$ cat config.mk
export PLATFORM = asap7
export DESIGN_NAME = fp_div
export DESIGN_NICKNAME = d
export VERILOG_FILES = /design/src/rtl/fp_div.sv
export SDC_FILE = /design/constraint.sdc
export NUM_CORES = 1
export LEC_CHECK = 0
export ABC_AREA = 1
export BUFFER_PORTS_ARGS = -buffer_cell BUFx4_ASAP7_75t_R
export CORE_ASPECT_RATIO = 1.4
export CORE_MARGIN = 1
export CORE_UTILIZATION = 45
export CORNER = TC
export DETAILED_ROUTE_END_ITERATION = 16
export GPL_ROUTABILITY_DRIVEN = 0
export PLACE_DENSITY = 0.65
export SLEW_MARGIN = 20
export SYNTH_ARGS = -nofsm -noshare
export SYNTH_HDL_FRONTEND = slang
export SYNTH_SLANG_ARGS = --single-unit
$ cat constraint.sdc
# times in ps, capacitances in fF
create_clock -name clk -period 1020 [get_ports clk]
set_input_delay 102 -clock clk [delete_from_list [all_inputs] [get_ports clk]]
set_output_delay 102 -clock clk [all_outputs]
set_load 2 [all_outputs]
$ cat src/rtl/fp_div.sv
// Iterative restoring FP divider (truncating): M+2 cycles per divide, 1 cycle on zero/denormal divisor.
// No backpressure: start is taken only while idle; requests seen while busy are dropped, not queued.
module fp_div #(
    parameter int EXPONENT_WIDTH = 8,
    parameter int MANTISSA_WIDTH = 23
) (
    input  logic                                    clk,
    input  logic                                    rst_n,
    input  logic                                    start,
    input  logic [EXPONENT_WIDTH+MANTISSA_WIDTH:0]  flp_a,
    input  logic [EXPONENT_WIDTH+MANTISSA_WIDTH:0]  flp_b,
    output logic                                    busy,
    output logic                                    done,
    output logic                                    sign,
    output logic [EXPONENT_WIDTH-1:0]               exponent,
    output logic [MANTISSA_WIDTH-1:0]               quot,
    output logic                                    div_by_zero
);

    localparam int EW = EXPONENT_WIDTH;
    localparam int MW = MANTISSA_WIDTH;
    localparam int W  = EW + MW + 1;
    localparam int CW = $clog2(MW + 2);
    localparam logic [EW+1:0] BIAS = (EW+2)'((1 << (EW - 1)) - 1);

    localparam logic [0:0] IDLE = 1'b0;
    localparam logic [0:0] CALC = 1'b1;

    logic [0:0]    state_q, state_d;
    logic          sign_r_q, sign_r_d;
    logic [EW-1:0] exp_r_q, exp_r_d;
    logic [MW+1:0] rem_q, rem_d;
    logic [MW:0]   mb_q, mb_d;
    logic [MW:0]   q_q, q_d;
    logic [CW-1:0] cnt_q, cnt_d;
    logic          done_q, done_d;
    logic          sign_q, sign_d;
    logic [EW-1:0] exp_q, exp_d;
    logic [MW-1:0] quot_q, quot_d;
    logic          dbz_q, dbz_d;

    logic          sgn_a, sgn_b;
    logic [EW-1:0] ea, eb;
    logic [MW-1:0] fa, fb;
    logic          rem_ge;
    logic [MW+1:0] rem_sel;
    logic [MW+1:0] q_next;

    assign sgn_a = flp_a[W-1];
    assign sgn_b = flp_b[W-1];
    assign ea    = flp_a[W-2:MW];
    assign eb    = flp_b[W-2:MW];
    assign fa    = flp_a[MW-1:0];
    assign fb    = flp_b[MW-1:0];

    // One restoring step: remainder stays below 2*mb, so the shift never loses a set bit.
    assign rem_ge  = rem_q >= {1'b0, mb_q};
    assign rem_sel = rem_ge ? (rem_q - {1'b0, mb_q}) : rem_q;
    assign q_next  = {q_q, rem_ge};

    always_comb begin
        state_d  = state_q;
        sign_r_d = sign_r_q;
        exp_r_d  = exp_r_q;
        rem_d    = rem_q;
        mb_d     = mb_q;
        q_d      = q_q;
        cnt_d    = cnt_q;
        done_d   = 1'b0;
        sign_d   = sign_q;
        exp_d    = exp_q;
        quot_d   = quot_q;
        dbz_d    = dbz_q;

        case (state_q)
            IDLE: begin
                if (start) begin
                    sign_r_d = sgn_a ^ sgn_b;
                    // Exponent is only ever used modulo 2**EW, so only the low bits are kept.
                    exp_r_d  = EW'({2'b00, ea} - {2'b00, eb} + BIAS);
                    if (eb == '0) begin
                        done_d = 1'b1;
                        dbz_d  = 1'b1;
                        exp_d  = '1;
                        quot_d = '0;
                        sign_d = sgn_a ^ sgn_b;
                    end else begin
                        rem_d   = {1'b0, 1'b1, fa};
                        mb_d    = {1'b1, fb};
                        q_d     = '0;
                        cnt_d   = CW'(MW + 1);
                        state_d = CALC;
                    end
                end
            end
            CALC: begin
                rem_d = rem_sel << 1;
                q_d   = q_next[MW:0];
                if (cnt_q == '0) begin
                    // Quotient of two [1,2) mantissas lies in (0.5,2): at most one normalising shift.
                    if (q_next[MW+1]) begin
                        quot_d = q_next[MW:1];
                        exp_d  = exp_r_q;
                    end else begin
                        quot_d = q_next[MW-1:0];
                        exp_d  = exp_r_q - EW'(1);
                    end
                    sign_d  = sign_r_q;
                    dbz_d   = 1'b0;
                    done_d  = 1'b1;
                    state_d = IDLE;
                end else begin
                    cnt_d = cnt_q - CW'(1);
                end
            end
            default: state_d = IDLE;
        endcase
    end

    always_ff @(posedge clk or negedge rst_n) begin
        if (!rst_n) begin
            state_q  <= IDLE;
            sign_r_q <= 1'b0;
            exp_r_q  <= '0;
            rem_q    <= '0;
            mb_q     <= '0;
            q_q      <= '0;
            cnt_q    <= '0;
            done_q   <= 1'b0;
            sign_q   <= 1'b0;
            exp_q    <= '0;
            quot_q   <= '0;
            dbz_q    <= 1'b0;
        end else begin
            state_q  <= state_d;
            sign_r_q <= sign_r_d;
            exp_r_q  <= exp_r_d;
            rem_q    <= rem_d;
            mb_q     <= mb_d;
            q_q      <= q_d;
            cnt_q    <= cnt_d;
            done_q   <= done_d;
            sign_q   <= sign_d;
            exp_q    <= exp_d;
            quot_q   <= quot_d;
            dbz_q    <= dbz_d;
        end
    end

    assign busy        = (state_q == CALC);
    assign done        = done_q;
    assign sign        = sign_q;
    assign exponent    = exp_q;
    assign quot        = quot_q;
    assign div_by_zero = dbz_q;

endmodule

Word level (Yosys, flattened, before mapping):

Index checks and enable logic that the tools add are counted.

* reduce and logical (&&, ||, !) cells: 7
* $add $sub $neg: 5
* shift operators: 0
* muxes and demuxes: 37
* $mul: 0
* div/mod/pow operators: 0
* bitwise logic cells: 3
* $lt $le $gt $ge: 1
* equality and inequality tests: 5

Operators by type and width (count)
* 23-bit two-way mux: 4
* 24-bit two-way mux: 3
* 25-bit two-way mux: 2
* 25-bit case mux with 2 select lines: 1
* 24-bit case mux with 2 select lines: 1
* 23-bit case mux with 2 select lines: 1
* 8-bit two-way mux: 4
* 25-bit by 24-bit greater-or-equal comparator with 1-bit output: 1
* 24-bit subtractor: 1
* 8-bit case mux with 2 select lines: 1
* 5-bit two-way mux: 3
* 1-bit two-way mux: 12
* 5-bit case mux with 2 select lines: 1
* 3-bit AND reduction: 3
* 8-bit adder (second input constant): 1
* 8-bit zero test: 1
* 2-bit inequality test (second input constant): 4
* 1-bit case mux with 2 select lines: 4
* 8-bit by 1-bit subtractor with 8-bit output (second input constant): 1
* 8-bit subtractor: 1
* 5-bit zero test: 1
* 5-bit by 1-bit subtractor with 5-bit output (second input constant): 1
* 2-bit AND reduction: 2
* 2-bit by 1-bit inequality test with 1-bit output (second input constant): 1
* other kinds (2): 3

* memory bits (writable): 0
* bits in read-only memories: 0
* register bits after elaboration: 122
* input bits: 67
* word-level logic and storage cells: 70
* memories kept: 0
* bits in latches: 0

Depth between registers and ports, before layout:

Gate-level depths: netlist (run 1).

* word-level depth: 4
* depth in mapped cells: 14
* depth with buffers taken out: 14

Worst setup path before layout (run 1):

OpenSTA, ideal clock, no wires.

* path type: input -> register
* start point: input flp_b[24]
* end point: register exp_r_q[7]
* setup time: 19.5 ps
* data required time: 1000.5 ps
* cell stages on the path: 14
* data arrival time: 415.7 ps
* path buffers: 0
* setup slack: 584.9 ps
* path through: XNOR2x2 > INVx1 > NOR2x1 > FAx1 > INVx1 > FAx1 > INVx1 > FAx1 > INVx1 > FAx1 > FAx1 > XNOR2x2 > XOR2x2 > AO21x1

* cells in the longest elaborated chain, start to end: 2

Ends and longest elaborated chain
* start: declaration: line 11 `input logic [EXPONENT_WIDTH+MANTISSA_WIDTH:0] flp_b,`
* 8-bit subtractor: line 80 `exp_r_d = EW'({2'b00, ea} - {2'b00, eb} + BIAS);`
* 8-bit adder: line 80
* end signal: assignment: line 137 `exp_r_q <= exp_r_d;`
* end: declaration: line 31 `logic [EW-1:0] exp_r_q, exp_r_d;`

Every way passes these cells.
A chain may end at the register's enable or synchronous reset.

Worst setup path in the final report (run 1):

* start point: register state_q, in the netlist busy
* end point: register exp_q[1], in the netlist exponent[1]

* cells in the longest elaborated chain, start to end: 3

Ends and longest elaborated chain
* start: declaration: line 29 `logic [0:0] state_q, state_d;`
* start signal: assignment: line 135 `state_q <= state_d;`
* 1-bit inverter (no source line)
* 2-bit inequality test (no source line)
* 3-bit AND reduction (no source line)
* end signal: assignment: line 144 `exp_q <= exp_d;`
* end: declaration: line 38 `logic [EW-1:0] exp_q, exp_d;`

Several ways; a longest one is shown, not always the timed one.

==> results of run 1 <==
-- worst max-delay path, cell delays in order, from the launching register on --
cell	delay (ps)
DFFASRHQNx1	55
BUFx3	45
INVx2	100
AND2x2	86
NOR2x1	111
INVx1	60
OA21x2	34
-- per-stage QoR --
step | hold WS [ps] | area [um^2] | std cells
2_1_floorplan | 54.67 | 136.2 | 1135
3_3_place_gp | 57.07 | 147.7 | 1346
3_5_place_dp | 57.12 | 147.7 | 1346
4_1_cts | 36.13 | 153.1 | 1378
5_1_grt | 33.23 | 153.7 | 1382
6_report | 27.86 | 153.7 | 1382
-- how the worst max path moves through the flow --
stage / start / end / slack [ps] / cells after the start
after floorplan: flp_b[24] / exp_r_q[7] / 585 / 14
after global placement: busy / exponent[5] / 483 / 6
after detailed placement: busy / exponent[1] / 475 / 6
after CTS: busy / exponent[1] / 474 / 6
after global routing: busy / exponent[5] / 445 / 6
final: busy / exponent[1] / 467 / 6
-- area by class of cell --
type / count / area, um^2
clock buffer: 22 / 4.228
clock inverter: 10 / 1.181
fill: 1640 / 133.3
inverter: 176 / 7.902
multi-input combinational: 671 / 73.08
sequential: 122 / 46.25
tap: 148 / 4.316
tie: 122 / 5.336
timing repair buffer: 111 / 11.42
-- state kept, by name, indices dropped and copies added (netlist names) --
| name | flops |
|---|---|
| quot | 23 |
| cnt_q | 5 |
| mb_q | 24 |
| rem_q | 25 |
| sign_r_q | 1 |
| q_q | 24 |
| exp_r_q | 8 |
| exponent | 8 |
| sign | 1 |
| busy | 1 |
| done | 1 |
| div_by_zero | 1 |
-- placed cells by master (no fill, tap or decap), drive strengths merged, types with 3 or more instances in the layout --
| cell | Yosys | routed |
|---|---|---|
| AND2 | 23 | 23 |
| AND3 | 9 | 9 |
| AO21 | 50 | 50 |
| AO22 | 26 | 26 |
| AO32 | 22 | 22 |
| AOI21 | 69 | 69 |
| AOI22 | 12 | 12 |
| BUF | 44 | 133 |
| DFFASRHQN | 122 | 122 |
| FA | 6 | 6 |
| INV | 176 | 185 |
| NAND2 | 165 | 165 |
| NAND3 | 5 | 5 |
| NOR2 | 112 | 112 |
| OA21 | 10 | 10 |
| OAI21 | 81 | 81 |
| OR2 | 3 | 3 |
| OR3 | 6 | 6 |
| TIEHI | 1 | 122 |
| XNOR2 | 25 | 25 |
| XOR2 | 38 | 38 |
-- kinds of logic after synthesis --
family                   after synthesis
AND/OR/NAND/NOR                      329
AO/OA/AOI/OAI                        273
buffers and inverters                220
flip-flops                           122
XOR/XNOR                              63
adder cells (fa/ha/maj)                6
other                                  1
-- routing by layer --
layer  vias to the layer above  global-route usage  routed length (um)
M1                        3497                   -                   -
M2                        4722              0.1746                 868
M3                         311              0.1936                1343
M4                          66             0.02534                 167
M5                           2             0.01925                  65
M6                           0                   0                   0
M7                           -                   0                   0
==> results.ini, run 1 <==
[outcome]
outcome = finished, final reports clean

[job]
maxCapViolCount = 0

[routing]
num_vias = 8598
drc = 0
via_per_inst = 6.221
drt_iter0_drc = 142
routedWlPerCell_um = 1.768
finalWirelength_um = 2444
antenna_left = 0
dr.pass1.iters = 4

[synth]
synth_top_area_frac = 0.3532
ys_seq_area_frac = 0.3532
synthAdderAreaFrac = 0.009354
synth_xor_area_frac = 0.07728
yosys.area_share.simple = 0.2341
syn_area_um2 = 130.9
synth_cell_types = 37
yosys.area.top_type = DFFASRHQNx1
syn_inst = 1014
synthArstFlopShare = 1.000
ys.flop_type = DFFASRHQNx1
yosys_warnings = 1
yosysMostFrequentCell = INVx1
yosys-top-cells-area = DFFASRHQNx1 35%, NAND2x1 10%, OAI21x1 7.2%
synth_comb_area_leader = compound AO/OA/AOI/OAI gates
avgSynthCellArea_um2 = 0.1291
ys_ff_latch = 122
synth_compound_area_frac = 0.2374
synthTopCellsByCount = 167 x INVx1, 153 x NAND2x1, 122 x DFFASRHQNx1

[sta]
tightest_slew_ps = 224.5
fin_crit_ps = 552.7
skew_ps = 6.798
setup_tns_ps = 0
final_hold_viol_count = 0
finalCritPeriodShare = 0.5419
fmax_mhz = 1809
slew_headroom = 0.2985
slew_viol_final = 0
setup_viol = 0
rsz0062_at_grt = false
setup_slack_ps = 467.3

[clock_network]
cts_tree = built
ctsResizeCount = 0
ctsHtreeMaxLevel = 4
numCtsBuffers = 17
clock-sinks = 122
root_buffer = BUFx4
cts_hold_buf = 0
cts_setup_buffers = 0
clkLatencyLatePin_ps = 87
clockBufferDepth = 2
clk_pin_slew_worst_paths_ps = 15

[die]
chipWidth_um = 16.42
fp.dieH_um = 22.18
rows = 74
start_util = 0.4562
core_area_um2 = 287.0
ioPinCount = 102
fp.dieArea_um2 = 364.1

[setup_path]
reg2reg_to = exponent[1]
path_max_fanout = 51
reg2reg_from = busy
r2r_cells = 6
cp.required_ps = 1085
start_kind = flop
critPathKind = reg -> reg
crit_path_end_kind = flop
regToRegSetupSlack_ps = 467
critPathArrivalTime_ps = 617

[hold_path]
hold_class = in -> async

[global_route]
overflow = 0
first_global_vias = 8430
grt_pass1_wl_um = 3982
grt_max_degree = 64
grt_usage = 0.08548

[layout]
syn_to_final_growth_pct = 17.39
nets = 1294
postLayoutCoreUtil = 0.5356
drive_above_1_share = 0.2188
n_antenna_cell = 0

[placement]
hpwl_um = 1937
pre_cts_slack_ps = 475.2
io_buffers = 101

Power of run 1 is left out: the tool's default activity adds up to more than one toggle a clock period on the data nets, which glitch-free logic cannot reach.
==> run 2: changes to the inputs <==
Settings changed: PLACE_DENSITY 0.65 to 0.68.
Clock period 1020 ps to 495 ps, I/O delays scaled along.
==> run 2 against run 1 <==
Clock-buffer cell count is 1 lower. Largest cell class unchanged. Critical path type unchanged. Maximum frequency up 28%. Global-route usage grew 0.18 points.
==> results.ini, run 2 (synthesis results as in run 1) <==
[pwr]
ir_drop_mv = 4.255
p_leak_nw = 107.7
pwr_density_cell_nw_per_um2 = 17550

[die]
start_util = 0.4562  ; unchanged
rows = 74  ; unchanged
ioPinCount = 102  ; unchanged
core_area_um2 = 287.0  ; unchanged
chipWidth_um = 16.42  ; unchanged
fp.dieArea_um2 = 364.1  ; unchanged
fp.dieH_um = 22.18  ; unchanged

[outcome]
outcome = finished, final reports clean

[clock_network]
clk_pin_slew_worst_paths_ps = 15  ; about the same
numCtsBuffers = 17  ; unchanged
clkLatencyLatePin_ps = 85  ; -2 ps
ctsHtreeMaxLevel = 4  ; unchanged
clock-sinks = 122  ; unchanged
cts_setup_buffers = 0  ; unchanged
ctsResizeCount = 0  ; unchanged
root_buffer = BUFx4
cts_tree = built
clockBufferDepth = 2  ; unchanged

[sta]
fmax_mhz = 2308  ; +28%
fin_crit_ps = 433.2  ; -119.5 ps
setup_viol = 0  ; unchanged
slew_headroom = 0.3458  ; +0.04724
final_hold_viol_count = 0  ; unchanged
slew_viol_final = 0  ; unchanged
tightest_slew_ps = 209.4  ; -15.12 ps
setup_tns_ps = 0  ; unchanged
finalCritPeriodShare = 0.8752  ; +0.3333
rsz0062_at_grt = false
skew_ps = 5.495  ; -1.303 ps

[setup_path]
critPathArrivalTime_ps = 498  ; -120 ps
r2r_cells = 6  ; unchanged
path_max_fanout = 30  ; -41%
start_kind = flop
crit_path_end_kind = flop
cp.required_ps = 559  ; -525 ps
critPathKind = reg -> reg
reg2reg_to = exponent[5]
regToRegSetupSlack_ps = 62  ; -405 ps
reg2reg_from = cnt_q[0]

[layout]
n_antenna_cell = 0  ; unchanged
regMostFlops = rem_q
nets = 1342  ; +3.7%
final_common_cell = INVx1
syn_to_final_growth_pct = 20.13
finalNonFillerCells = 1430  ; +3.5%
largest_register_ffs = 25  ; unchanged
drive_above_1_share = 0.2480  ; +0.02925
final_cell_mix = 166 x INVx1, 153 x NAND2x1, 122 x DFFASRHQNx1, 122 x TIEHIx1, 106 x NOR2x1
top_regs = rem_q: 25 flops, mb_q: 24 flops, q_q: 24 flops
fillCellCount = 1622  ; -1.1%

[routing]
routedWlPerCell_um = 1.732  ; -2.1%
num_vias = 8874  ; +3.2%
via_per_inst = 6.206  ; -0.25%
antenna_left = 0  ; unchanged
dr.pass1.iters = 4  ; unchanged
drc = 0  ; unchanged
finalWirelength_um = 2477  ; +1.4%
drt_iter0_drc = 90  ; -37%

[hold_path]
hold_start = flp_a[17]
hold-path-endpoint = rem_q[17]
hold_class = in -> reg
min_path_cells = 4

[placement]
hpwl_um = 1916  ; -1.1%
placed_cells = 1355  ; +0.67%
io_buffers = 101  ; unchanged

[global_route]
overflow = 0  ; unchanged
grt_usage = 0.08725  ; +0.001774
grt_pass1_wl_um = 4103  ; +3.0%
first_global_vias = 8863  ; +5.1%
grt_max_degree = 77  ; +20%

[job]
maxCapViolCount = 0  ; unchanged

## run 2: repair_timing
item / 4_1_cts / 5_1_grt
hold endpoints to repair: 46 / 0
setup endpoints to repair: 0 / 0
hold buffers: 41 / 0
## run 2: report_power, final
group | internal, mW | leakage (nW) | switching, mW | total (mW)
registers | 0.470 | 20.4 | 0.152 | 0.622
clock network | 0.178 | 7.20 | 0.135 | 0.313
logic | 0.776 | 80.2 | 1.05 | 1.82
## run 2: area by class of cell
cell class,instances,area (um^2),area share
Clock buffer,21,4.024,0.02558
Inverter,176,7.902,0.05024
Tap cell,148,4.316,0.02744
Tie cell,122,5.336,0.03393
Timing Repair Buffer,159,15.13,0.09622
Multi-Input combinational cell,671,73.08,0.4646
Clock inverter,11,1.254,0.007972
Sequential cell,122,46.25,0.2940
## run 2: how the worst max path moves through the flow
stage,start,end,slack [ps],depth (start not counted)
finish,cnt_q[0],exponent[5],62,6
global route,cnt_q[0],exponent[5],45,6
CTS,cnt_q[0],exponent[5],57,6
detailed placement,cnt_q[0],exponent[5],61,6
global placement,cnt_q[0],exponent[1],66,6
floorplan,flp_b[24],exp_r_q[7],112,14
## run 2: worst max-delay path, stage by stage (launching register included)
cell and delay (ps):
DFFASRHQNx1 68, AND3x1 39, AND3x1 33, AND2x2 65
NOR2x1 109, INVx1 60, OA21x2 34
## run 2: per-layer routing
metal	wire length [um]	track usage	share of wire
M5	73	0.02216	0.029
M6	0	0	0
M7	0	0	0
M4	139	0.02075	0.056
M3	1408	0.2055	0.57
M2	856	0.1711	0.35
## run 2: stage by stage
step / cell area, um^2 / setup slack (ps) / power (mW) / utilization / hold slack, ps
floorplan: 136.2 / 112.4 / 2.228 / - / 28.34
global route: 157.3 / 45.29 / 2.884 / 0.5481 / 2.317
CTS: 157.0 / 57.39 / 2.771 / 0.5470 / 4.012
global placement: 148.7 / 65.90 / 2.439 / 0.5182 / 57.21
detailed placement: 148.7 / 60.69 / 2.452 / 0.5182 / 57.02
finish: 157.3 / 61.80 / 2.760 / 0.5481 / 8.268
Power figures use the tool's default switching activity.
==> run 3: changes to the inputs <==
==> constraint.sdc (replaced) <==
# times in ps, capacitances in fF
create_clock -name clk -period 495 [get_ports clk]
set_input_delay 99 -clock clk [delete_from_list [all_inputs] [get_ports clk]]
set_output_delay 99 -clock clk [all_outputs]
set_load 2 [all_outputs]
==> run 3 against run 2 <==
First-iteration DRC count up 64%. Via count down 2.7%. Worst hold slack better by 23 ps. Utilization down 1.2 points. Flip-flop and latch count unchanged. Sequential share of layout area up 0.68 points. Register-to-register slack worse by 5 ps. Die area unchanged. Critical path depth unchanged. Design area down 2.3%. Clock-buffer cell count up 3. Final cell count down 3.3%. Critical path type unchanged. Largest cell class unchanged. Highest routed layer unchanged.
==> results.ini, run 3 (synthesis results as in run 1) <==
[outcome]
outcome = finished, final reports clean

[global_route]
gr-usage-m4 = 0.02163  ; +0.0008737
first_global_vias = 8490  ; -4.2%
grt_pass1_wl_um = 3993  ; -2.7%
overflow = 0  ; unchanged
use_m2 = 0.1670  ; -0.004092
grt_usage = 0.08559  ; -0.001660
top_usage_layer = M3
grt_max_degree = 71  ; -7.8%
use_m3 = 0.2009  ; -0.004621

[placement]
io_buffers = 101  ; unchanged
hpwl_um = 1905  ; -0.57%
placed_cells = 1352  ; -0.22%

[layout]
postLayoutCoreUtil = 0.5357  ; -0.01240
largest_register_ffs = 25  ; unchanged
finalNonFillerCells = 1383  ; -3.3%
nets = 1296  ; -3.4%
final_cell_mix = 166 x INVx1, 153 x NAND2x1, 122 x DFFASRHQNx1, 122 x TIEHIx1, 106 x NOR2x1
n_antenna_cell = 0  ; unchanged
regMostFlops = rem_q
drive_above_1_share = 0.2194  ; -0.02862
top_regs = rem_q: 25 flops, mb_q: 24 flops, q_q: 24 flops
final_common_cell = INVx1
syn_to_final_growth_pct = 17.42

[clock_network]
cts_tree = built
cts_hold_buf = 0  ; -100%
root_buffer = BUFx4
clkLatencyLatePin_ps = 89  ; +4 ps
clockBufferDepth = 2  ; unchanged
clock-sinks = 122  ; unchanged
ctsResizeCount = 0  ; unchanged
cts_setup_buffers = 0  ; unchanged
numCtsBuffers = 17  ; unchanged
ctsHtreeMaxLevel = 4  ; unchanged
clk_pin_slew_worst_paths_ps = 16  ; about the same

[die]
rows = 74  ; unchanged
chipWidth_um = 16.42  ; unchanged
fp.dieArea_um2 = 364.1  ; unchanged
ioPinCount = 102  ; unchanged
start_util = 0.4562  ; unchanged
fp.dieH_um = 22.18  ; unchanged
core_area_um2 = 287.0  ; unchanged

[routing]
antenna_left = 0  ; unchanged
finalWirelength_um = 2441  ; -1.5%
via_per_inst = 6.242  ; +0.58%
drt_iter0_drc = 148  ; +64%
drc = 0  ; unchanged
routedWlPerCell_um = 1.765  ; +1.9%
dr.pass1.iters = 4  ; unchanged
num_vias = 8632  ; -2.7%

[setup_path]
reg2reg_to = exponent[5]
path_max_fanout = 30  ; unchanged
crit_path_end_kind = flop
critPathKind = reg -> reg
crit_start = cnt_q[0]
cp.required_ps = 560  ; about the same
reg2reg_from = cnt_q[0]
critPathArrivalTime_ps = 503  ; +6 ps
regToRegSetupSlack_ps = 57  ; -5 ps
start_kind = flop
setup.worst_path.end = exponent[5]
r2r_cells = 6  ; unchanged

[sta]
timing.hold.ws_ps = 31.48  ; +23.21 ps
fin_crit_ps = 437.8  ; +4.629 ps
fmax_mhz = 2284  ; -1.1%
slew_viol_final = 0  ; unchanged
setup_tns_ps = 0  ; unchanged
final_hold_viol_count = 0  ; unchanged
slew_headroom = 0.3323  ; -0.01351
tightest_slew_ps = 213.7  ; +4.322 ps
setup_viol = 0  ; unchanged
rsz0062_at_grt = false
finalCritPeriodShare = 0.8845  ; +0.009351
skew_ps = 10.57  ; +5.080 ps

[job]
maxCapViolCount = 0  ; unchanged

[hold_path]
hold_class = in -> async

==> run 3: cell types whose count changed in the layout (fill, tap and decap cells not counted), sizes merged <==
cell     previous run  this run
BUF               180       137
INV               186       183
CKINVDC             1         0
==> run 3: stage by stage <==
stage | setup slack [ps] | cell area (um^2)
6_report | 57.17 | 153.7
5_1_grt | 35.93 | 153.7
4_1_cts | 50.71 | 153.7
3_5_place_dp | 28.62 | 148.5
3_3_place_gp | 32.00 | 148.5
2_1_floorplan | 62.85 | 136.2
==> run 3: worst min-delay path by stage <==
stage | slack [ps] | from | to
floorplan | 55 | cnt_q[4] | cnt_q[4]
CTS | 36 | rst_n | mb_q[15]
global route | 29 | rst_n | mb_q[15]
detailed placement | 58 | quot[0] | quot[0]
global placement | 57 | quot[0] | quot[0]
finish | 31 | rst_n | rem_q[14]
==> run 3: routing by layer <==
metal / wire length [um] / vias to the layer above
M1: - / 3500
M2: 838 / 4782
M4: 130 / 66
M3: 1402 / 284
M5: 68 / 0
M6: 0 / 0
M7: 0 / -
==> run 3: critical path, cell delays in order, from the launching register on <==
cell and delay [ps]:
DFFASRHQNx1 68, AND3x1 39, AND3x1 33, AND2x2 64, NOR2x1 114, INVx1 61
OA21x2 34
==> run 3: cell type report <==
cell class	instances	area (um^2)
Multi-Input combinational cell	671	73.08
Tie cell	122	5.336
Fill cell	1615	133.3
Clock inverter	7	0.6269
Timing Repair Buffer	113	11.59
Inverter	176	7.902
Clock buffer	24	4.636
Sequential cell	122	46.25
Tap cell	148	4.316
Power of run 3 is left out for the same reason.
